This run uses the ASAP7 PDK with modified .lib files. The gates' delay, capacitance and power values were changed, so the results differ from those of the original ASAP7. The other PDK files (.lef, .gds, wire RC) are unchanged.

===== config.mk =====
export PLATFORM = asap7
export DESIGN_NAME = bcd2bin_seq
export DESIGN_NICKNAME = d
export VERILOG_FILES = /design/src/rtl/bcd2bin_seq.sv
export SDC_FILE = /design/constraint.sdc
export NUM_CORES = 1
export LEC_CHECK = 0
export ABC_AREA = 1
export ABC_CLOCK_PERIOD_IN_PS = 760
export BUFFER_PORTS_ARGS = -buffer_cell BUFx2_ASAP7_75t_R
export CAP_MARGIN = 20
export CORE_UTILIZATION = 47
export CORNER = TC
export CTS_CLUSTER_SIZE = 10
export DETAILED_ROUTE_END_ITERATION = 7
export PLACE_DENSITY = 0.78
export SKIP_CTS_REPAIR_TIMING = 1
export SLEW_MARGIN = 0
export SYNTH_ARGS = -nofsm -noshare
export SYNTH_HDL_FRONTEND = slang
export SYNTH_SLANG_ARGS = --single-unit
export TC_NLDM_LIB_FILES = /design/modified/asap7sc7p5t_AO_RVT_TT_nldm_211120.lib /design/modified/asap7sc7p5t_INVBUF_RVT_TT_nldm_220122.lib /design/modified/asap7sc7p5t_OA_RVT_TT_nldm_211120.lib /design/modified/asap7sc7p5t_SIMPLE_RVT_TT_nldm_211120.lib /design/modified/asap7sc7p5t_SEQ_RVT_TT_nldm_220123.lib

===== constraint.sdc =====
# times in ps, capacitances in fF
create_clock -name clk -period 760 [get_ports clk]
set_input_delay 152 -clock clk [delete_from_list [all_inputs] [get_ports clk]]
set_output_delay 152 -clock clk [all_outputs]
set_load 10 [all_outputs]

===== src/rtl/bcd2bin_seq.sv =====
// ---------------------------------------------------------------------------
// bcd2bin_seq
//   Sequential BCD-to-binary converter (reverse double-dabble), one bit per
//   clock, fixed latency. Takes a sign nibble plus `digits` BCD digits and
//   produces a saturated signed two's-complement value of `width` bits.
//
// Ports
//   clk      in   system clock, rising edge
//   rst_n    in   asynchronous active-low reset
//   start    in   request conversion, sampled only in IDLE
//   bcd      in   BCD magnitude, most significant digit in top nibble
//   bcd_sgn  in   sign nibble, 4'hA = negative, anything else = positive
//   busy     out  conversion in progress (start edge through the done cycle)
//   done     out  one-cycle pulse when bin/err are updated
//   bin      out  signed result, held until the next done
//   err      out  range or digit error for the current result
// ---------------------------------------------------------------------------
module bcd2bin_seq #(
  parameter int unsigned width  = 12,
  parameter int unsigned digits = 4
) (
  input  logic                  clk,
  input  logic                  rst_n,
  input  logic                  start,
  input  logic [4*digits-1:0]   bcd,
  input  logic [3:0]            bcd_sgn,
  output logic                  busy,
  output logic                  done,
  output logic [width-1:0]      bin,
  output logic                  err
);

  localparam int unsigned ACC_W = 4 * digits;
  localparam int unsigned CNT_W = $clog2(ACC_W + 1);
  // Comparison width wide enough for both the magnitude and the range limits.
  localparam int unsigned CMP_W = ((width > ACC_W) ? width : ACC_W) + 1;

  localparam logic [CMP_W-1:0] POS_LIMIT   = (CMP_W'(1) << (width - 1)) - CMP_W'(1);
  localparam logic [CMP_W-1:0] NEG_LIMIT   = CMP_W'(1) << (width - 1);
  localparam logic [width-1:0] BIN_POS_SAT = {1'b0, {(width - 1){1'b1}}};
  localparam logic [width-1:0] BIN_NEG_SAT = {1'b1, {(width - 1){1'b0}}};
  localparam logic [CNT_W-1:0] CNT_LOAD    = CNT_W'(ACC_W);
  localparam logic [3:0]       SGN_NEG     = 4'hA;

  typedef enum logic [1:0] {
    ST_IDLE   = 2'd0,
    ST_SHIFT  = 2'd1,
    ST_FINISH = 2'd2
  } state_e;

  state_e             state_q, state_d;
  logic [ACC_W-1:0]   bcd_q, bcd_d;
  logic [ACC_W-1:0]   acc_q, acc_d;
  logic [CNT_W-1:0]   cnt_q, cnt_d;
  logic               neg_q, neg_d;
  logic               bad_q, bad_d;
  logic               busy_q, busy_d;
  logic               done_q, done_d;
  logic [width-1:0]   bin_q, bin_d;
  logic               err_q, err_d;

  logic               digit_bad_c;
  logic [ACC_W-1:0]   bcd_sh_c;
  logic [ACC_W-1:0]   bcd_fix_c;
  logic [ACC_W-1:0]   acc_sh_c;
  logic [CMP_W-1:0]   mag_c;
  logic [width-1:0]   res_bin_c;
  logic               res_err_c;

  // Flag any input nibble outside 0..9.
  always_comb begin
    digit_bad_c = 1'b0;
    for (int i = 0; i < int'(digits); i++) begin
      if (bcd[4*i +: 4] > 4'd9) begin
        digit_bad_c = 1'b1;
      end
    end
  end

  // One reverse double-dabble step: shift {bcd, acc} right, then correct
  // every BCD nibble that picked up a carried-in 8 (should have been 5).
  always_comb begin
    bcd_sh_c  = {1'b0, bcd_q[ACC_W-1:1]};
    acc_sh_c  = {bcd_q[0], acc_q[ACC_W-1:1]};
    bcd_fix_c = bcd_sh_c;
    for (int i = 0; i < int'(digits); i++) begin
      if (bcd_sh_c[4*i +: 4] >= 4'd8) begin
        bcd_fix_c[4*i +: 4] = bcd_sh_c[4*i +: 4] - 4'd3;
      end
    end
  end

  // Signed result with saturation, from the finished magnitude.
  always_comb begin
    mag_c     = CMP_W'(acc_q);
    res_bin_c = '0;
    res_err_c = 1'b0;
    if (bad_q) begin
      res_bin_c = '0;
      res_err_c = 1'b1;
    end else if (!neg_q && (mag_c > POS_LIMIT)) begin
      res_bin_c = BIN_POS_SAT;
      res_err_c = 1'b1;
    end else if (neg_q && (mag_c > NEG_LIMIT)) begin
      res_bin_c = BIN_NEG_SAT;
      res_err_c = 1'b1;
    end else if (neg_q) begin
      res_bin_c = width'(CMP_W'(0) - mag_c);
    end else begin
      res_bin_c = width'(mag_c);
    end
  end

  // Next-state and register updates.
  always_comb begin
    state_d = state_q;
    bcd_d   = bcd_q;
    acc_d   = acc_q;
    cnt_d   = cnt_q;
    neg_d   = neg_q;
    bad_d   = bad_q;
    done_d  = 1'b0;
    bin_d   = bin_q;
    err_d   = err_q;

    unique case (state_q)
      ST_IDLE: begin
        if (start) begin
          bcd_d   = bcd;
          acc_d   = '0;
          neg_d   = (bcd_sgn == SGN_NEG);
          bad_d   = digit_bad_c;
          cnt_d   = CNT_LOAD;
          state_d = ST_SHIFT;
        end
      end
      ST_SHIFT: begin
        bcd_d = bcd_fix_c;
        acc_d = acc_sh_c;
        cnt_d = cnt_q - CNT_W'(1);
        if (cnt_q == CNT_W'(1)) begin
          state_d = ST_FINISH;
        end
      end
      ST_FINISH: begin
        bin_d   = res_bin_c;
        err_d   = res_err_c;
        done_d  = 1'b1;
        state_d = ST_IDLE;
      end
      default: begin
        state_d = ST_IDLE;
      end
    endcase

    // busy also covers the cycle in which done is high.
    busy_d = (state_d != ST_IDLE) || (state_q == ST_FINISH);
  end

  // State and datapath registers.
  always_ff @(posedge clk or negedge rst_n) begin
    if (!rst_n) begin
      state_q <= ST_IDLE;
      bcd_q   <= '0;
      acc_q   <= '0;
      cnt_q   <= '0;
      neg_q   <= 1'b0;
      bad_q   <= 1'b0;
      busy_q  <= 1'b0;
      done_q  <= 1'b0;
      bin_q   <= '0;
      err_q   <= 1'b0;
    end else begin
      state_q <= state_d;
      bcd_q   <= bcd_d;
      acc_q   <= acc_d;
      cnt_q   <= cnt_d;
      neg_q   <= neg_d;
      bad_q   <= bad_d;
      busy_q  <= busy_d;
      done_q  <= done_d;
      bin_q   <= bin_d;
      err_q   <= err_d;
    end
  end

  assign busy = busy_q;
  assign done = done_q;
  assign bin  = bin_q;
  assign err  = err_q;

endmodule


===== asap7_excerpts/config.mk =====
# Some lines of asap7/config.mk
# A value set with ?= is a default, which the design's own settings replace.
export DONT_USE_CELLS          = *x1p*_ASAP7* *xp*_ASAP7*
export DONT_USE_CELLS          += SDF* ICG*
export IO_PLACER_H             ?= M4
export IO_PLACER_V             ?= M5
export MIN_ROUTING_LAYER       ?= M2
export MIN_CLK_ROUTING_LAYER   ?= M4
export MAX_ROUTING_LAYER       ?= M7

===== asap7_excerpts/tech.lef =====
# Some lines of asap7/lef/asap7_tech_1x_201209.lef
LAYER M1
  TYPE ROUTING ;
  DIRECTION VERTICAL ;
  PITCH 0.036 ;
  WIDTH 0.018 ;
END M1
LAYER M2
  TYPE ROUTING ;
  DIRECTION HORIZONTAL ;
  WIDTH 0.018 ;
  PITCH 0.045 0.036 ;
END M2
LAYER M3
  TYPE ROUTING ;
  DIRECTION VERTICAL ;
  PITCH 0.036 ;
  WIDTH 0.018 ;
END M3
LAYER M4
  TYPE ROUTING ;
  DIRECTION HORIZONTAL ;
  PITCH 0.048 ;
  WIDTH 0.024 ;
END M4
LAYER M5
  TYPE ROUTING ;
  DIRECTION VERTICAL ;
  PITCH 0.048 ;
  WIDTH 0.024 ;
END M5
LAYER M6
  TYPE ROUTING ;
  DIRECTION HORIZONTAL ;
  PITCH 0.064 ;
  WIDTH 0.032 ;
END M6
LAYER M7
  TYPE ROUTING ;
  DIRECTION VERTICAL ;
  PITCH 0.064 ;
  WIDTH 0.032 ;
  TYPE ROUTING ;
  DIRECTION VERTICAL ;
END M7
# Some lines of asap7/lef/asap7sc7p5t_28_R_1x_220121a.lef
SITE asap7sc7p5t
  CLASS CORE ;
  SIZE 0.054 BY 0.270 ;
END asap7sc7p5t

===== asap7_excerpts/setRC.tcl =====
# Some lines of asap7/setRC.tcl
# Resistance in kohm and capacitance in fF, per um of wire. Final timing uses extracted values instead.
set_layer_rc -layer M2 -resistance 4.62311E-02 -capacitance 1.84542E-01
set_layer_rc -layer M3 -resistance 3.63251E-02 -capacitance 1.53955E-01
set_layer_rc -layer M4 -resistance 2.03083E-02 -capacitance 1.89434E-01
set_layer_rc -layer M5 -resistance 1.93005E-02 -capacitance 1.71593E-01
set_layer_rc -layer M6 -resistance 1.18619E-02 -capacitance 1.76146E-01
set_layer_rc -layer M7 -resistance 1.25311E-02 -capacitance 1.47030E-01
set_wire_rc -signal -resistance 3.23151E-02 -capacitance 1.73323E-01
set_wire_rc -clock -resistance 5.13971E-02 -capacitance 1.44549E-01

===== asap7_excerpts/modified/cells.lib =====
/* modified .lib: these are not the original PDK's values */
/* An excerpt, not the whole library; the values are the modified ones that the flow read. It holds,
   for a selection of cell families, the type with the most total area after synthesis of run 1.
   Some cells of the worst setup path after synthesis of run 1 are included. Some of that path's
   arcs have their delay table, with only the index points near the path's slews and loads. Of an
   arc's conditions, only those that set its delay on the path are kept. The other tables are
   samples, cut to their first index points. All files have the units and conditions of the first.
   Other cells, attributes and tables are omitted. */
/* /design/modified/asap7sc7p5t_AO_RVT_TT_nldm_211120.lib (modified) */
library (asap7sc7p5t_AO_RVT_TT_nldm_211120) {
  delay_model : table_lookup;
  capacitive_load_unit (1,ff);
  leakage_power_unit : "1pW";
  time_unit : "1ps";
  voltage_unit : "1V";
  nom_voltage : 0.7;
  lu_table_template (delay_template_7x7_x1) {
    variable_1 : input_net_transition;
    variable_2 : total_output_net_capacitance;
  }
  power_lut_template (power_template_7x7_x1) {
    variable_1 : input_transition_time;
    variable_2 : total_output_net_capacitance;
  }
  cell (AO21x1_ASAP7_75t_R) {
    area : 0.08748;
    leakage_power () {
      value : 69.1598;
    }
    pin (Y) {
      direction : output;
      function : "(A1 * A2) + (B)";
      internal_power () {
        related_pin : "B";
        when : "(!A1 * !A2)";
        rise_power (power_template_7x7_x1) {
          index_1 ("5, 10, 20");
          index_2 ("0.72, 1.44");
          values ( \
            "0.16879, 0.17556", \
            "0.161843, 0.168231", \
            "0.155036, 0.16042" \
          );
        }
      }
    }
    pin (A1) {
      direction : input;
      capacitance : 0.561585;
    }
    pin (A2) {
      direction : input;
      capacitance : 0.57572;
    }
    pin (B) {
      direction : input;
      capacitance : 0.576444;
    }
  }
  cell (AOI21x1_ASAP7_75t_R) {
    area : 0.11664;
    pin (Y) {
      direction : output;
      function : "(!A1 * !B) + (!A2 * !B)";
      timing () {
        related_pin : "B";
        timing_sense : negative_unate;
        timing_type : combinational;
        when : "(A1 * !A2)";
        cell_fall (delay_template_7x7_x1) {
          index_1 ("20, 40, 80, 160");
          index_2 ("0.72, 1.44");
          values ( \
            "13.5335, 16.65", \
            "17.7447, 22.1239", \
            "23.4899, 29.4597", \
            "31.3631, 39.3591" \
          );
        }
      }
    }
    pin (A1) {
      direction : input;
      capacitance : 1.12365;
    }
    pin (A2) {
      direction : input;
      capacitance : 0.972922;
    }
    pin (B) {
      direction : input;
      capacitance : 1.14571;
    }
  }
  cell (AOI22x1_ASAP7_75t_R) {
    area : 0.1458;
    pin (Y) {
      direction : output;
      function : "(!A1 * !B1) + (!A1 * !B2) + (!A2 * !B1) + (!A2 * !B2)";
      timing () {
        related_pin : "A1";
        timing_sense : negative_unate;
        timing_type : combinational;
        when : "(A2 * !B1 * B2)";
        cell_rise (delay_template_7x7_x1) {
          index_1 ("20, 40");
          index_2 ("0.72, 1.44, 2.88");
          values ( \
            "20.9595, 24.5, 31.6514", \
            "27.3908, 31.9651, 39.9225" \
          );
        }
      }
    }
    pin (A1) {
      direction : input;
      capacitance : 1.08196;
    }
    pin (A2) {
      direction : input;
      capacitance : 1.21752;
    }
    pin (B1) {
      direction : input;
      capacitance : 0.98723;
    }
    pin (B2) {
      direction : input;
      capacitance : 1.13256;
    }
  }
}
/* /design/modified/asap7sc7p5t_INVBUF_RVT_TT_nldm_220122.lib (modified) */
library (asap7sc7p5t_INVBUF_RVT_TT_nldm_211120) {
  lu_table_template (delay_template_7x7_x1) {
    variable_1 : input_net_transition;
    variable_2 : total_output_net_capacitance;
  }
  power_lut_template (power_template_7x7_x1) {
    variable_1 : input_transition_time;
    variable_2 : total_output_net_capacitance;
  }
  cell (BUFx2_ASAP7_75t_R) {
    area : 0.0729;
    leakage_power () {
      value : 143.247;
    }
    pin (Y) {
      direction : output;
      function : "A";
    }
    pin (A) {
      direction : input;
      capacitance : 0.560993;
    }
  }
  cell (BUFx3_ASAP7_75t_R) {
    area : 0.08748;
    pin (Y) {
      direction : output;
      function : "A";
      timing () {
        related_pin : "A";
        timing_sense : positive_unate;
        timing_type : combinational;
        cell_rise (delay_template_7x7_x1) {
          index_1 ("20, 40");
          index_2 ("2.88, 5.76, 11.52");
          values ( \
            "29.3741, 34.7797, 44.8419", \
            "36.209, 41.7051, 51.8941" \
          );
        }
      }
    }
    pin (A) {
      direction : input;
      capacitance : 0.661069;
    }
  }
  cell (INVx1_ASAP7_75t_R) {
    area : 0.04374;
    leakage_power () {
      value : 33.7648;
    }
    pin (Y) {
      direction : output;
      function : "!A";
      internal_power () {
        related_pin : "A";
        rise_power (power_template_7x7_x1) {
          index_1 ("5, 10");
          index_2 ("0.72, 1.44");
          values ( \
            "0.115497, 0.118519", \
            "0.110425, 0.113276" \
          );
        }
      }
    }
    pin (A) {
      direction : input;
      capacitance : 0.657124;
    }
  }
  cell (INVx2_ASAP7_75t_R) {
    area : 0.05832;
    pin (Y) {
      direction : output;
      function : "!A";
      timing () {
        related_pin : "A";
        timing_sense : negative_unate;
        timing_type : combinational;
        cell_rise (delay_template_7x7_x1) {
          index_1 ("20, 40");
          index_2 ("1.44, 2.88, 5.76, 11.52");
          values ( \
            "16.4953, 22.0806, 30.9629, 47.8482", \
            "22.1547, 29.9244, 41.4387, 59.0043" \
          );
        }
      }
    }
    pin (A) {
      direction : input;
      capacitance : 1.26438;
    }
  }
}
/* /design/modified/asap7sc7p5t_OA_RVT_TT_nldm_211120.lib (modified) */
library (asap7sc7p5t_OA_RVT_TT_nldm_211120) {
  lu_table_template (delay_template_7x7_x1) {
    variable_1 : input_net_transition;
    variable_2 : total_output_net_capacitance;
  }
  cell (OAI21x1_ASAP7_75t_R) {
    area : 0.11664;
    leakage_power () {
      value : 155.494;
    }
    pin (Y) {
      direction : output;
      function : "(!A1 * !A2) + (!B)";
      timing () {
        related_pin : "A1";
        timing_sense : negative_unate;
        timing_type : combinational;
        cell_rise (delay_template_7x7_x1) {
          index_1 ("5, 10, 20");
          index_2 ("0.72, 1.44");
          values ( \
            "16.1173, 20.563", \
            "18.4838, 22.9741", \
            "23.3925, 28.1159" \
          );
        }
      }
    }
    pin (A1) {
      direction : input;
      capacitance : 1.1124;
    }
    pin (A2) {
      direction : input;
      capacitance : 0.952497;
    }
    pin (B) {
      direction : input;
      capacitance : 1.25069;
    }
  }
}
/* /design/modified/asap7sc7p5t_SIMPLE_RVT_TT_nldm_211120.lib (modified) */
library (asap7sc7p5t_SIMPLE_RVT_TT_nldm_211120) {
  lu_table_template (delay_template_7x7_x1) {
    variable_1 : input_net_transition;
    variable_2 : total_output_net_capacitance;
  }
  cell (AND2x2_ASAP7_75t_R) {
    area : 0.08748;
    leakage_power () {
      value : 116.833;
    }
    pin (Y) {
      direction : output;
      function : "(A * B)";
      timing () {
        related_pin : "B";
        timing_sense : positive_unate;
        timing_type : combinational;
        cell_fall (delay_template_7x7_x1) {
          index_1 ("5, 10");
          index_2 ("5.76, 11.52");
          values ( \
            "35.346, 47.8565", \
            "37.5448, 50.0702" \
          );
        }
      }
    }
    pin (A) {
      direction : input;
      capacitance : 0.517159;
    }
    pin (B) {
      direction : input;
      capacitance : 0.563165;
    }
  }
  cell (NAND2x1_ASAP7_75t_R) {
    area : 0.08748;
    leakage_power () {
      value : 50.1795;
    }
    pin (Y) {
      direction : output;
      function : "(!A) + (!B)";
      timing () {
        related_pin : "A";
        timing_sense : negative_unate;
        timing_type : combinational;
        cell_rise (delay_template_7x7_x1) {
          index_1 ("5, 10");
          index_2 ("0.72, 1.44, 2.88");
          values ( \
            "13.594, 17.4771, 25.0509", \
            "15.8412, 19.8517, 27.4002" \
          );
        }
      }
    }
    pin (A) {
      direction : input;
      capacitance : 1.04959;
    }
    pin (B) {
      direction : input;
      capacitance : 1.04975;
    }
  }
  cell (NOR2x1_ASAP7_75t_R) {
    area : 0.08748;
    leakage_power () {
      value : 85.3453;
    }
    pin (Y) {
      direction : output;
      function : "(!A * !B)";
      timing () {
        related_pin : "A";
        timing_sense : negative_unate;
        timing_type : combinational;
        cell_rise (delay_template_7x7_x1) {
          index_1 ("5, 10");
          index_2 ("0.72, 1.44, 2.88");
          values ( \
            "10.6356, 13.8507, 20.1845", \
            "12.3586, 15.5991, 21.9659" \
          );
        }
      }
    }
    pin (A) {
      direction : input;
      capacitance : 1.02139;
    }
    pin (B) {
      direction : input;
      capacitance : 1.03752;
    }
  }
  cell (OR3x1_ASAP7_75t_R) {
    area : 0.08748;
    leakage_power () {
      value : 69.1505;
    }
    pin (Y) {
      direction : output;
      function : "(A) + (B) + (C)";
      timing () {
        related_pin : "A";
        timing_sense : positive_unate;
        timing_type : combinational;
        cell_rise (delay_template_7x7_x1) {
          index_1 ("5, 10, 20");
          index_2 ("0.72, 1.44");
          values ( \
            "19.1588, 23.5656", \
            "21.5718, 25.9703", \
            "25.7118, 30.1209" \
          );
        }
      }
    }
    pin (A) {
      direction : input;
      capacitance : 0.496868;
    }
    pin (B) {
      direction : input;
      capacitance : 0.464572;
    }
    pin (C) {
      direction : input;
      capacitance : 0.464812;
    }
  }
  cell (TIEHIx1_ASAP7_75t_R) {
    area : 0.04374;
    leakage_power () {
      value : 0.692698;
    }
    pin (H) {
      direction : output;
      function : "1";
    }
  }
  cell (XOR2x2_ASAP7_75t_R) {
    area : 0.16038;
    leakage_power () {
      value : 193.829;
    }
    pin (Y) {
      direction : output;
      function : "(A * !B) + (!A * B)";
      timing () {
        related_pin : "A";
        timing_sense : positive_unate;
        timing_type : combinational;
        when : "!B";
        cell_rise (delay_template_7x7_x1) {
          index_1 ("5, 10");
          index_2 ("1.44, 2.88, 5.76");
          values ( \
            "32.9242, 38.508, 48.0777", \
            "34.6483, 40.2283, 49.7979" \
          );
        }
      }
    }
    pin (A) {
      direction : input;
      capacitance : 0.718253;
    }
    pin (B) {
      direction : input;
      capacitance : 0.758184;
    }
  }
}
/* /design/modified/asap7sc7p5t_SEQ_RVT_TT_nldm_220123.lib (modified) */
library (asap7sc7p5t_SEQ_RVT_TT_nldm_220123) {
  lu_table_template (delay_template_7x7) {
    variable_1 : input_net_transition;
    variable_2 : total_output_net_capacitance;
  }
  power_lut_template (passive_power_template_7x1) {
    variable_1 : input_transition_time;
  }
  cell (DFFASRHQNx1_ASAP7_75t_R) {
    area : 0.37908;
    leakage_power () {
      value : 256.814;
    }
    pin (QN) {
      direction : output;
      function : "IQN";
      timing () {
        related_pin : "CLK";
        timing_sense : non_unate;
        timing_type : rising_edge;
        cell_rise (delay_template_7x7) {
          index_1 ("5, 10, 20");
          index_2 ("0.72, 1.44");
          values ( \
            "73.339, 80.7558", \
            "75.8053, 83.2197", \
            "80.6035, 88.0427" \
          );
        }
      }
    }
    pin (CLK) {
      direction : input;
      capacitance : 0.416609;
      internal_power () {
        when : "(!D * !RESETN * !SETN * !QN)";
        rise_power (passive_power_template_7x1) {
          index_1 ("5, 10, 20");
          values ( \
            "0.475285, 0.470112, 0.461426" \
          );
        }
      }
    }
    pin (D) {
      direction : input;
      capacitance : 0.505511;
    }
    pin (RESETN) {
      direction : input;
      capacitance : 0.665811;
    }
    pin (SETN) {
      direction : input;
      capacitance : 0.971505;
    }
    ff (IQN,IQNN) {
      clear : "!SETN";
      clocked_on : "CLK";
      next_state : "!D";
      preset : "!RESETN";
    }
  }
}

The following results are with the modified .lib, not the original.
---- After elaboration in Yosys (flattened, before gate mapping) ----
Index checks and enable logic that the tools add are counted.
operators by class
  $add $sub $neg .......................... 5
  magnitude comparators ................... 9
  equality and inequality tests ........... 5
  multiplexer cells ....................... 24
  reduce and logical (&&, ||, !) cells .... 9
operator list
  operator               count
  $pmux 16 s2            2
  $mux 12                4
  $mux 16                2
  $gt 16x11->1 const B   1
  $gt 16x12->1 const B   1
  $gt 4x4->1 const B     4
  $ge 4x4->1 const B     3
  $mux 4                 3
  $sub 1x12->12 const A  1
  $sub 4x2->4 const B    3
  $pmux 5 s2             1
  $mux 1                 8
  $eq 5x1->1 const B     1
  $mux 5                 1
  $sub 5x1->5 const B    1
  $eq 4x4->1 const B     1
  $mux 2                 2
  $pmux 2 s2             1
  $reduce_and 2->1       2
  $reduce_bool 2->1      2
  $eq 2x1->1 const B     1
  $eq 2x2->1 const B     1
  $logic_and 1x1->1      2
  $logic_not 2->1        1
  3 further kinds        3
word-level totals
  bits in registers ....................... 56
  logic and storage cells ................. 62

---- Longest topological paths before layout ----
Gate-level depths: netlist of run 1.
  depth in word-level cells ............... 5
  mapped depth ............................ 9

---- Least setup slack after synthesis of run 1 ----
OpenSTA, ideal clock, no wires.
  path type ............................... input to register
  start point ............................. in start
  end point ............................... reg bcd_q[0]
  library setup time ...................... 38.0 ps
  arrival ................................. 366.7 ps
  path slack .............................. 355.2 ps
  stages .................................. 7
  cells stage by stage .................... AND2x2 > AO21x1 > BUFx3 > INVx2 > BUFx3 > AOI21x1 > AOI22x1
between the ends
  longest elaborated chain between the ends .. 2
RTL lines
  what                        line  source
  start, declared             24    input logic start,
  $ne 2x2->1 (no line)        n/a
  $reduce_and 2->1 (no line)  n/a
  end signal, assigned        164   bcd_q <= '0;
  end signal, assigned        175   bcd_q <= bcd_d;
  end, declared               52    logic [ACC_W-1:0] bcd_q, bcd_d;
Every way passes these cells.
A chain may end at the register's enable or synchronous reset.

---- Final worst setup path of run 1 ----
  start point ............................. reg state_q[1]
  end point ............................... reg bcd_q[5]
between the ends
  longest elaborated chain between the ends .. 3
RTL lines
  what                                                              line  source
  start, declared                                                   51    state_e state_q, state_d;
  start signal, assigned                                            174   state_q <= state_d;
  $eq 2x1->1 / $logic_not 2->1 (equally long branches)              126   unique case (state_q)
  $reduce_bool 2->1 (no line) / $ne 2x2->1 (equally long branches)  n/a
  $reduce_and 2->1 (no line)                                        n/a
Several ways; a longest one is shown, not always the timed one.

---- Use of the excerpt's cells after synthesis of run 1 ----
instances and area
  library cell      count  total area (um2)
  DFFASRHQNx1       56     21.228
  AO21x1            33     2.887
  INVx1             59     2.581
  AOI21x1           22     2.566
  NOR2x1            26     2.274
  XOR2x2            14     2.245
  OAI21x1           10     1.166
  NAND2x1           12     1.050
  AND2x2            9      0.787
  AOI22x1           5      0.729
  BUFx2             7      0.510
  BUFx3             5      0.437
  OR3x1             5      0.437
  INVx2             3      0.175
  TIEHIx1           1      0.044
  other types (18)  64     7.917
  all cells         331    47.035

---- Cell delays on the worst setup path before layout of run 1 ----
OpenSTA, ideal clock, no wires.
launch
  path type ............................... input to register
  arrival at the input port ............... 152.0 ps
arcs
  library cell  timing arc  edge in and out  slew at the input (ps)  load capacitance (fF)  arc delay (ps)
  AND2x2        B->Y        fall->fall       0.0                     5.91                   33.5
  AO21x1        B->Y        fall->fall       33.2                    0.66                   34.0
  BUFx3         A->Y        fall->fall       13.6                    6.03                   33.5
  INVx2         A->Y        fall->rise       23.3                    3.64                   25.9
  BUFx3         A->Y        rise->rise       31.4                    10.19                  46.5
  AOI21x1       B->Y        rise->fall       43.9                    1.06                   20.5
  AOI22x1       A1->Y       fall->rise       23.3                    0.51                   20.9
end of the path
  arrival ................................. 366.7 ps
  required time ........................... 722.0 ps
  path slack .............................. 355.2 ps

The following results are with the modified .lib, not the original.
==> key figures, run 1 <==
Clock network
  – CTS tree: built
  – Root Driver: BUFx2
  – Clk slew on worst S/H paths: 63 ps
  – Worst skew pair latency: 79 ps
  – Inserted Clock Buffers: 5
  – Sink Count: 56
  – Clk buf depth: 2
  – H-tree Lvls: 2

Drt
  – First-pass DRT Iterations: 3
  – M4 Routed Length: 76 µm
  – Mean routed wirelength per cell: roughly 1.6 µm
  – Routed Antenna Nets: 0
  – Routed length on M2: 295 µm
  – Via count: between 3000 and 4000
  – Routed wl M3: 423 µm
  – Routed wire length: slightly above 800 µm
  – Residual DRC count: 0
  – Initial DRC count: 92
  – Via/cell ratio: between 6 and 7

Setup path
  – Crit path top cell by count: AO21x1
  – Crit Path Max Fanout: 33
  – Critical path type: reg2reg
  – CP delay by family, top: flip-flops
  – Critical Path Max Stage Delay: 191 ps
  – Req. time, crit path: between 800 and 900 ps
  – CP cell instances: AND2x2 > AO21x1 > INVx2 > AO32x1 > AO21x1
  – Worst path bufs/invs: 1
  – Worst path depth: 5
  – Startpoint types: flop
  – CP max-delay cell: DFFASRHQNx1
  – Endpoint class of the critical path: flop
  – Worst Reg2Reg Path Length in Cells: 5
  – Critical Path AT: 635 ps

Logic synthesis
  – Main combinational cell family by area after synthesis: compound AO/OA/AOI/OAI gates
  – Post-synthesis simple-gate area fraction: 16.6%
  – Synth area leaders: DFFASRHQNx1 (45%), AO21x1 (6.1%), INVx1 (5.5%), AOI21x1 (5.5%), NOR2x1 (4.8%)
  – Yosys reg bits: 56
  – Adder-Cell Fraction of Synth Area: 0%
  – Yosys cell types: 33
  – Post-synthesis sequential area ratio: 45.1%
  – Cell area after synthesis: between 40 and 50 µm²
  – Synth area leader: DFFASRHQNx1
  – Syn Area/Cell: 0.142 µm²
  – Yosys warns: 1
  – Asr flop ratio synth: 100%
  – Post-synth top flop: DFFASRHQNx1
  – Most frequent cell after synthesis: INVx1
  – XOR/XNOR share of the synthesized area: 4.77%
  – Yosys top cell area share: 45.1%
  – Compound-Gate Fraction of Synth Area: 25.1%
  – Gate Count Post-Synth: 331
  – Commonest cells post-synth: INVx1 (59), DFFASRHQNx1 (56), AO21x1 (33)

Floorplan
  – Cell Rows: 36
  – Top Ports: 38
  – Area of the core: between 90 and 100 µm²
  – Total die area: 144 µm²
  – Initial core utilization: 48.7%
  – Die width: 12.0 µm
  – Die Y-Extent: 12.0 µm

Timing
  – Fmax: 1730 MHz
  – Clock skew: 7.80 ps
  – Worst rel slew slack: between 20% and 30%
  – Final setup fails: 0
  – Final worst path period share: 76.0%
  – Setup TNS: 0 ps
  – Final hold violations: 0
  – RSZ-0062 raised after global routing: false
  – Max Slew Vio Count: 0
  – Tmin final: 577 ps
  – Slew @ Worst Pin: between 200 and 250 ps
  – Final worst setup slack: approximately 180 ps

Power
  – Peak VDD IR: 0.00368 V
  – Static leakage: about 28 nW
  – Power Density: approximately 12000 nW/µm²

Cells and area
  – Ant diodes: 0
  – Filler cells: between 500 and 600
  – Fin nets: 443
  – Layout area overhead: 15.0%
  – Share of layout cells above drive strength 1: roughly 23%

Placement
  – GP Congestion: 0.544
  – DP HPWL: 622 µm
  – Post-place setup slack: a little under 200 ps
  – I/O Buffers: 37

Worst hold path
  – Type of the worst min-delay path: reg2reg
  – Hold path depth: 1

Global route
  – Largest net degree at the start of global routing: 57
  – Total GRT Usage: 6.97%
  – Remaining global-route overflow: 0
  – First-pass GRT wire length: 1.36 mm
  – Vias in the first global route: 2981

Run status
  – Status: finished clean

Flow run
  – Total of max-cap violations: 0
sequential cells by signal, indices dropped and copies added, names as in the netlist:
signal / cells
err: 1
bin: 12
state_q: 2
neg_q: 1
cnt_q: 5
bad_q: 1
busy: 1
acc_q: 16
done: 1
bcd_q: 16
worst paths after layout:
check | startpoint | end | slack [ps]
max in group asynchronous | rst_n | cnt_q[0] | 607
max | state_q[1] | bcd_q[5] | 183
min reg2reg | err | err | 86
min in group asynchronous | rst_n | bin[3] | 99
max reg2reg | state_q[1] | bcd_q[5] | 183
min | err | err | 86
cells in the final DEF (no fill, tap or decap):
master / count
AO221x1: 3
INVx3: 1
BUFx2: 43
NAND2x1: 12
OAI22x1: 2
AND5x1: 2
AOI22x1: 5
INVx5: 2
AO32x1: 19
TIEHIx1: 56
OA22x2: 3
NOR2x1: 26
NOR2x2: 4
INVx2: 3
BUFx3: 2
NAND3x1: 2
OA21x2: 6
AND2x2: 9
XOR2x2: 14
AO31x2: 1
AOI21x1: 22
AND3x1: 7
OR4x1: 1
OR3x1: 5
OA211x2: 2
INVx4: 1
NOR3x1: 3
AND4x1: 2
INVx1: 59
DFFASRHQNx1: 56
AND2x4: 1
NAND2x2: 4
AO21x1: 33
OAI21x1: 10
layout make-up:
cell class	count	area [µm²]	share of cell area [%]
multi-input combinational	198	21.9	40.4
sequential	56	21.2	39.3
inverter	64	2.95	5.45
timing repair buffer	39	2.87	5.31
tie	56	2.45	4.53
tap	72	2.10	3.88
clock buffer	6	0.437	0.809
clock inverter	2	0.175	0.324
cell families after synthesis:
group	count (synthesis)
buffers and inverters	76
xor gates and xnor gates	14
other	1
AOI/OAI and AO/OA	106
and+or+nand+nor	78
DFF	56
where the power goes:
group | internal [mW] | leakage [nW] | total, mW | switching (mW)
clock network | 0.0139 | 0.565 | 0.0410 | 0.0270
logic | 0.176 | 18.9 | 0.348 | 0.172
registers | 0.240 | 8.12 | 0.283 | 0.0428
per-stage QoR:
stage	utilization [%]	cell area (µm²)	power [mW]	hold slack (ps)	cells
6_report	56.0	54.1	0.671	85.8	493
5_1_grt	56.0	54.1	0.691	82.6	493
4_1_cts	56.0	54.1	0.672	85.5	493
3_5_place_dp	55.4	53.5	0.637	87.5	485
3_3_place_gp	55.4	53.5	0.631	85.5	485
2_1_floorplan	-	49.4	0.598	81.8	386
worst register-to-register path, stage by stage, from the launching register on:
cell	delay, ps
DFFASRHQNx1	191
AND2x2	96
AO21x1	67
INVx2	119
AO32x1	61
AO21x1	23
metal layers:
metal	GRT usage (%)	part of all wire, %	vias to the layer above
M1	-	-	1229
M3	15.0	52	160
M5	1.26	1.4	0
M6	0	0	0
M2	15.4	37	1778
M7	0	0	-
M4	2.20	9.4	14
No activity file was read; power rests on OpenSTA's default activity.
==> inputs of run 2 (changes only) <==
--- a/config.mk
+++ b/config.mk
@@ -5,15 +5,15 @@
 export SDC_FILE = /design/constraint.sdc
 export NUM_CORES = 1
 export LEC_CHECK = 0
-export ABC_AREA = 1
-export ABC_CLOCK_PERIOD_IN_PS = 760
+export ABC_AREA = 0
+export ABC_CLOCK_PERIOD_IN_PS = 520
 export BUFFER_PORTS_ARGS = -buffer_cell BUFx2_ASAP7_75t_R
 export CAP_MARGIN = 20
 export CORE_UTILIZATION = 47
 export CORNER = TC
 export CTS_CLUSTER_SIZE = 10
 export DETAILED_ROUTE_END_ITERATION = 7
-export PLACE_DENSITY = 0.78
+export PLACE_DENSITY = 0.81
 export SKIP_CTS_REPAIR_TIMING = 1
 export SLEW_MARGIN = 0
 export SYNTH_ARGS = -nofsm -noshare
==> constraint.sdc (replaced) <==
# times in ps, capacitances in fF
create_clock -name clk -period 520 [get_ports clk]
set_input_delay 104 -clock clk [delete_from_list [all_inputs] [get_ports clk]]
set_output_delay 104 -clock clk [all_outputs]
set_load 10 [all_outputs]
The following results are with the modified .lib, not the original.
==> key figures, run 2 <==
Run status
  – Status: finished clean

Clock network
  – Inserted Clock Buffers: 5
  – Sink Count: 56
  – H-tree Lvls: 2
  – Root Driver: BUFx2
  – Clk slew on worst S/H paths: 58 ps
  – CTS tree: built
  – Worst skew pair latency: roughly 76 ps
  – Clk buf depth: 2

Cells and area
  – Most frequent cells in the layout: DFFASRHQNx1 (56), TIEHIx1 (56), BUFx2 (42), INVx1 (37), AO21x1 (17)
  – Filler cells: 452
  – Final Cell Area: 50.0 µm²
  – Ant diodes: 0
  – Register area: 21.2 µm²
  – Layout area overhead: 15.7%
  – Fin nets: 378
  – Area of the multi-input gates: 18.9 µm²
  – Share of layout cells above drive strength 1: 31.8%

Global route
  – Remaining global-route overflow: 0
  – First-pass GRT wire length: 1.18 mm
  – Total GRT Usage: 6.47%
  – Largest net degree at the start of global routing: 38
  – Vias in the first global route: 2600

Drt
  – Via count: 2785
  – Residual DRC count: 0
  – Mean routed wirelength per cell: 1.62 µm
  – Via/cell ratio: 6.55
  – Routed wl M3: 341 µm
  – First-pass DRT Iterations: 4
  – Initial DRC count: 75
  – Routed length on M2: 255 µm
  – DR top layer: M5
  – M4 Routed Length: 80 µm
  – Routed wire length: 689 µm
  – Routed Antenna Nets: 0

Setup path
  – Critical Path AT: between 400 and 500 ps
  – Startpoint types: flop
  – Endpoint class of the critical path: flop
  – Crit Path Max Fanout: 8
  – Critical path type: reg2reg
  – Req. time, crit path: 578 ps

Placement
  – GP Congestion: 0.583
  – DP HPWL: around 520 µm
  – Placed Area: between 40 and 50 µm²
  – I/O Buffers: 37

Logic synthesis
  – Syn Area/Cell: 0.162 µm²
  – Post-synthesis sequential area ratio: between 40 and 50%
  – Asr flop ratio synth: 100%
  – Synth area leader: DFFASRHQNx1
  – Gate Count Post-Synth: 267
  – Synth area leaders: DFFASRHQNx1 (49%), OAI22x1 (5.4%), XNOR2x2 (4.8%), INVx1 (3.8%), AO21x1 (3.4%)
  – Commonest cells post-synth: DFFASRHQNx1 (56), INVx1 (37), AO21x1 (17)
  – Yosys reg bits: 56
  – Post-synth top flop: DFFASRHQNx1
  – Yosys warns: 1
  – Cell area after synthesis: 43.2 µm²
  – Yosys cell types: 36
  – Yosys top cell area share: between 40% and 50%
  – Most frequent cell after synthesis: DFFASRHQNx1

Timing
  – Fmax: 2380 MHz
  – Tmin final: between 400 and 500 ps
  – Clock skew: 7.88 ps
  – Final worst path period share: around four fifths
  – Worst rel slew slack: about 43%
  – RSZ-0062 raised after global routing: false
  – Final setup fails: 0
  – Final hold violations: 0
  – Setup TNS: 0 ps
  – Max Slew Vio Count: 0
  – Slew @ Worst Pin: 182 ps

Floorplan
  – Cell Rows: 35
  – Area of the core: between 80 and 90 µm²
  – Die Y-Extent: 11.6 µm
  – Initial core utilization: between 40% and 50%
  – Top Ports: 38
  – Total die area: approximately 130 µm²
  – Die width: 11.6 µm

Power
  – Static leakage: 26.7 nW
  – Peak VDD IR: 0.00386 V
  – Power Density: 16000 nW/µm²

Worst hold path
  – Type of the worst min-delay path: in2async

Flow run
  – Total of max-cap violations: 0
==> run 2: changes by cell type after synthesis, sizes merged, moves of 5 or more <==
cell   previous run  this run
INV              64        38
NOR2             30        10
AO21             33        17
AO32             19         3
AOI21            22         8
OAI22             2        16
XNOR2             0        13
AO221             3        12
OAI21            10         1
XOR2             14         7
AO222             0         6
AND4              2         7
AOI22             5         0
==> run 2: path summary, 6_finish.rpt <==
| kind | from | to | slack [ps] | cells past startpoint |
|---|---|---|---|---|
| worst max register to register | acc_q[1] | bin[6] | 99 | 5 |
| worst min register to register | bcd_q[0] | acc_q[15] | 83 | 1 |
| worst max-delay path | acc_q[1] | bin[6] | 99 | 5 |
| worst min-delay path | rst_n | bin[4] | 37 | 1 |
| max in group asynchronous | rst_n | bcd_q[10] | 347 | 2 |
| min in group clk | bcd[3] | bcd_q[3] | 44 | 2 |
==> run 2: layout make-up <==
class	count	area share (%)
sequential	56	42.5
tie	56	4.90
timing repair buffer	42	6.28
clock inverter	2	0.292
inverter	38	3.42
multi-input combinational	156	37.8
clock buffer	5	0.730
tap	70	4.09
==> run 2: power by group <==
part	switching (mW)	internal, mW	leakage [nW]
logic	0.151	0.209	18.2
registers	0.0640	0.322	8.00
clock network	0.0367	0.0170	0.459
==> run 2: critical path, stage by stage (launching register included) <==
cell and delay, ps:
DFFASRHQNx1 131, AND4x2 75, AND5x2 62, AO221x2 56, AND2x4 39, AO221x2 39
==> run 2: logic make-up after synthesis <==
logic type / Yosys count / synth area share, %
compound gates: 82 / 24.1
xor+xnor: 20 / 7.43
buf+inv: 54 / 6.96
flops: 56 / 49.2
other cells: 1 / 0.101
simple gates: 54 / 12.2
==> run 2: through the flow <==
stage | hold slack (ps) | util [%] | std cells | power (mW) | setup slack [ps]
finish | 37.1 | 55.6 | 425 | 0.800 | 99.2
global route | 36.1 | 55.6 | 425 | 0.823 | 91.0
CTS | 39.7 | 55.6 | 425 | 0.801 | 101
detailed placement | 85.6 | 55.0 | 418 | 0.754 | 104
global placement | 83.4 | 55.0 | 418 | 0.749 | 113
floorplan | 73.7 | - | 322 | 0.718 | 118
==> run 2: per-layer routing <==
layer | GRT usage [%] | vias up
M7 | 0 | -
M6 | 0 | 0
M5 | 1.32 | 0
M4 | 2.44 | 13
M3 | 12.8 | 162
M2 | 15.2 | 1554
M1 | - | 1056
==> inputs of run 3 (changes only) <==
--- a/config.mk
+++ b/config.mk
@@ -5,15 +5,15 @@
 export SDC_FILE = /design/constraint.sdc
 export NUM_CORES = 1
 export LEC_CHECK = 0
-export ABC_AREA = 0
-export ABC_CLOCK_PERIOD_IN_PS = 520
+export ABC_AREA = 1
+export ABC_CLOCK_PERIOD_IN_PS = 410
 export BUFFER_PORTS_ARGS = -buffer_cell BUFx2_ASAP7_75t_R
 export CAP_MARGIN = 20
 export CORE_UTILIZATION = 47
 export CORNER = TC
 export CTS_CLUSTER_SIZE = 10
 export DETAILED_ROUTE_END_ITERATION = 7
-export PLACE_DENSITY = 0.81
+export PLACE_DENSITY = 0.78
 export SKIP_CTS_REPAIR_TIMING = 1
 export SLEW_MARGIN = 0
 export SYNTH_ARGS = -nofsm -noshare
==> constraint.sdc (replaced) <==
# times in ps, capacitances in fF
create_clock -name clk -period 410 [get_ports clk]
set_input_delay 82 -clock clk [delete_from_list [all_inputs] [get_ports clk]]
set_output_delay 82 -clock clk [all_outputs]
set_load 10 [all_outputs]
The following results are with the modified .lib, not the original.
==> key figures, run 3 (synthesis gave the netlist of run 1 again) <==
Timing
  – Final setup fails: 0
  – Max Slew Vio Count: 0
  – Setup TNS: 0 ps
  – Final worst path period share: 96.6%
  – Tmin final: roughly 400 ps
  – Final hold violations: 0
  – Worst hold margin: 16.3 ps
  – RSZ-0062 raised after global routing: false
  – Clock skew: 8.57 ps
  – Fmax: 2530 MHz
  – Slew @ Worst Pin: around 210 ps
  – Worst rel slew slack: 34.6%

Power
  – Combinational power share: 54.2%
  – Power Density: 23100 nW/µm²
  – Static leakage: 30.5 nW
  – Internal Power: between 0.8 and 0.9 mW
  – Sw frac: 35.2%
  – Seq pwr share: between 30% and 40%
  – Clock power frac: under 10%
  – Peak VDD IR: between 0.007 and 0.008 V
  – Switching power: 0.451 mW

Run status
  – Status: finished clean

Flow run
  – Total of max-cap violations: 0

Drt
  – First-pass DRT Iterations: 4
  – Via count: between 3000 and 4000
  – Via/cell ratio: roughly 6.3
  – Initial DRC count: 66
  – Mean routed wirelength per cell: roughly 1.6 µm
  – Routed wl M3: 424 µm
  – Routed wire length: 807 µm
  – Residual DRC count: 0
  – M4 Routed Length: ~79 µm
  – Routed Antenna Nets: 0
  – Routed length on M2: 290 µm

Setup path
  – Req. time, crit path: 462 ps
  – R2R Setup Slk: 14 ps
  – R2R Path End: bcd_q[4]
  – Startpoint types: flop
  – Worst Reg2Reg Path Length in Cells: 7
  – Critical Path AT: 448 ps
  – Crit Path Max Fanout: 20
  – FF-to-FF Start: state_q[1]
  – Endpoint class of the critical path: flop
  – Critical path type: reg2reg

Floorplan
  – Initial core utilization: 48.7%
  – Top Ports: 38
  – Area of the core: 96.6 µm²
  – Die width: 12.0 µm
  – Total die area: 144 µm²
  – Cell Rows: 36
  – Die Y-Extent: 12.0 µm

Cells and area
  – Most frequent cells in the layout: INVx1 (59), DFFASRHQNx1 (56), TIEHIx1 (56), BUFx2 (42), AO21x1 (33)
  – Layout area overhead: 18.1%
  – Fin nets: 458
  – Commonest non-fill, non-tap cell in the layout: INVx1
  – Ant diodes: 0
  – Filler cells: 515
  – Share of layout cells above drive strength 1: 25.5%

Placement
  – I/O Buffers: 37
  – GP Congestion: around 0.55
  – DP HPWL: between 600 and 700 µm

Clock network
  – H-tree Lvls: 2
  – Sink Count: 56
  – Clk buf depth: 2
  – Root Driver: BUFx2
  – Worst skew pair latency: 78 ps
  – Inserted Clock Buffers: 5
  – Clk slew on worst S/H paths: between 60 and 70 ps
  – CTS tree: built

Worst hold path
  – Type of the worst min-delay path: in2reg
  – Min-Delay Endpoint: bcd_q[0]
  – Hold path depth: 3
  – Hold_sp: bcd[0]

Global route
  – Largest net degree at the start of global routing: between 50 and 60
  – M4 global-route usage: 2.14%
  – First-pass GRT wire length: between 1 and 1.5 mm
  – GR Layer Usage M3: approximately 15%
  – Vias in the first global route: 3089
  – Remaining global-route overflow: 0
  – Total GRT Usage: 7.06%
  – Global route hottest layer: M2
  – Grt M2 use: about 16%
run 3: metrics by stage:
step / std cells / util, % / setup slack (ps) / instance area, µm² / total power, mW
after floorplan: 386 / - / 24.9 / 49.4 / 1.11
after global placement: 500 / 56.8 / 34.8 / 54.9 / 1.21
after detailed placement: 500 / 56.8 / 29.1 / 54.9 / 1.21
after CTS: 508 / 57.5 / 18.0 / 55.5 / 1.28
after global routing: 508 / 57.5 / 1.99 / 55.5 / 1.32
final: 508 / 57.5 / 14.1 / 55.5 / 1.28
run 3: final cells by class:
class | count | area (µm²) | area share [%]
clock buffers | 6 | 0.510 | 0.919
clock inverters | 2 | 0.146 | 0.262
inverters | 64 | 2.95 | 5.30
multi-input cells | 198 | 21.9 | 39.4
flip-flops and latches | 56 | 21.2 | 38.2
well taps | 72 | 2.10 | 3.78
tie cells | 56 | 2.45 | 4.41
repair buffers | 54 | 4.30 | 7.74
run 3: worst max path at each step:
| stage | start | end | slack, ps | depth (start not counted) |
|---|---|---|---|---|
| 2_1_floorplan | state_q[0] | bcd_q[0] | 25 | 7 |
| 3_3_place_gp | acc_q[5] | bin[10] | 35 | 7 |
| 3_5_place_dp | state_q[1] | bcd_q[2] | 29 | 7 |
| 4_1_cts | state_q[1] | bcd_q[4] | 18 | 7 |
| 5_1_grt | state_q[1] | bcd_q[4] | 2 | 7 |
| 6_report | state_q[1] | bcd_q[4] | 14 | 7 |
run 3: per-layer routing:
layer | part of all wire, % | vias up
M7 | 0 | -
M6 | 0 | 0
M5 | 1.6 | 0
M4 | 9.8 | 13
M3 | 53 | 162
M2 | 36 | 1784
M1 | - | 1259
run 3: power by group through the flow:
stage | Clock, mW | Combinational [mW] | Sequential [mW]
2_1_floorplan | 0 | 0.597 | 0.512
3_3_place_gp | 0 | 0.688 | 0.518
3_5_place_dp | 0 | 0.696 | 0.519
4_1_cts | 0.0802 | 0.697 | 0.508
5_1_grt | 0.0843 | 0.726 | 0.513
6_report | 0.0797 | 0.696 | 0.508
run 3: worst max-delay path, cell delays in order (launching register included):
cell	delay [ps]
DFFASRHQNx1	108
BUFx6f	47
INVx5	28
NOR2x2	16
INVx1	70
BUFx3	52
AOI21x1	16
AOI22x1	28
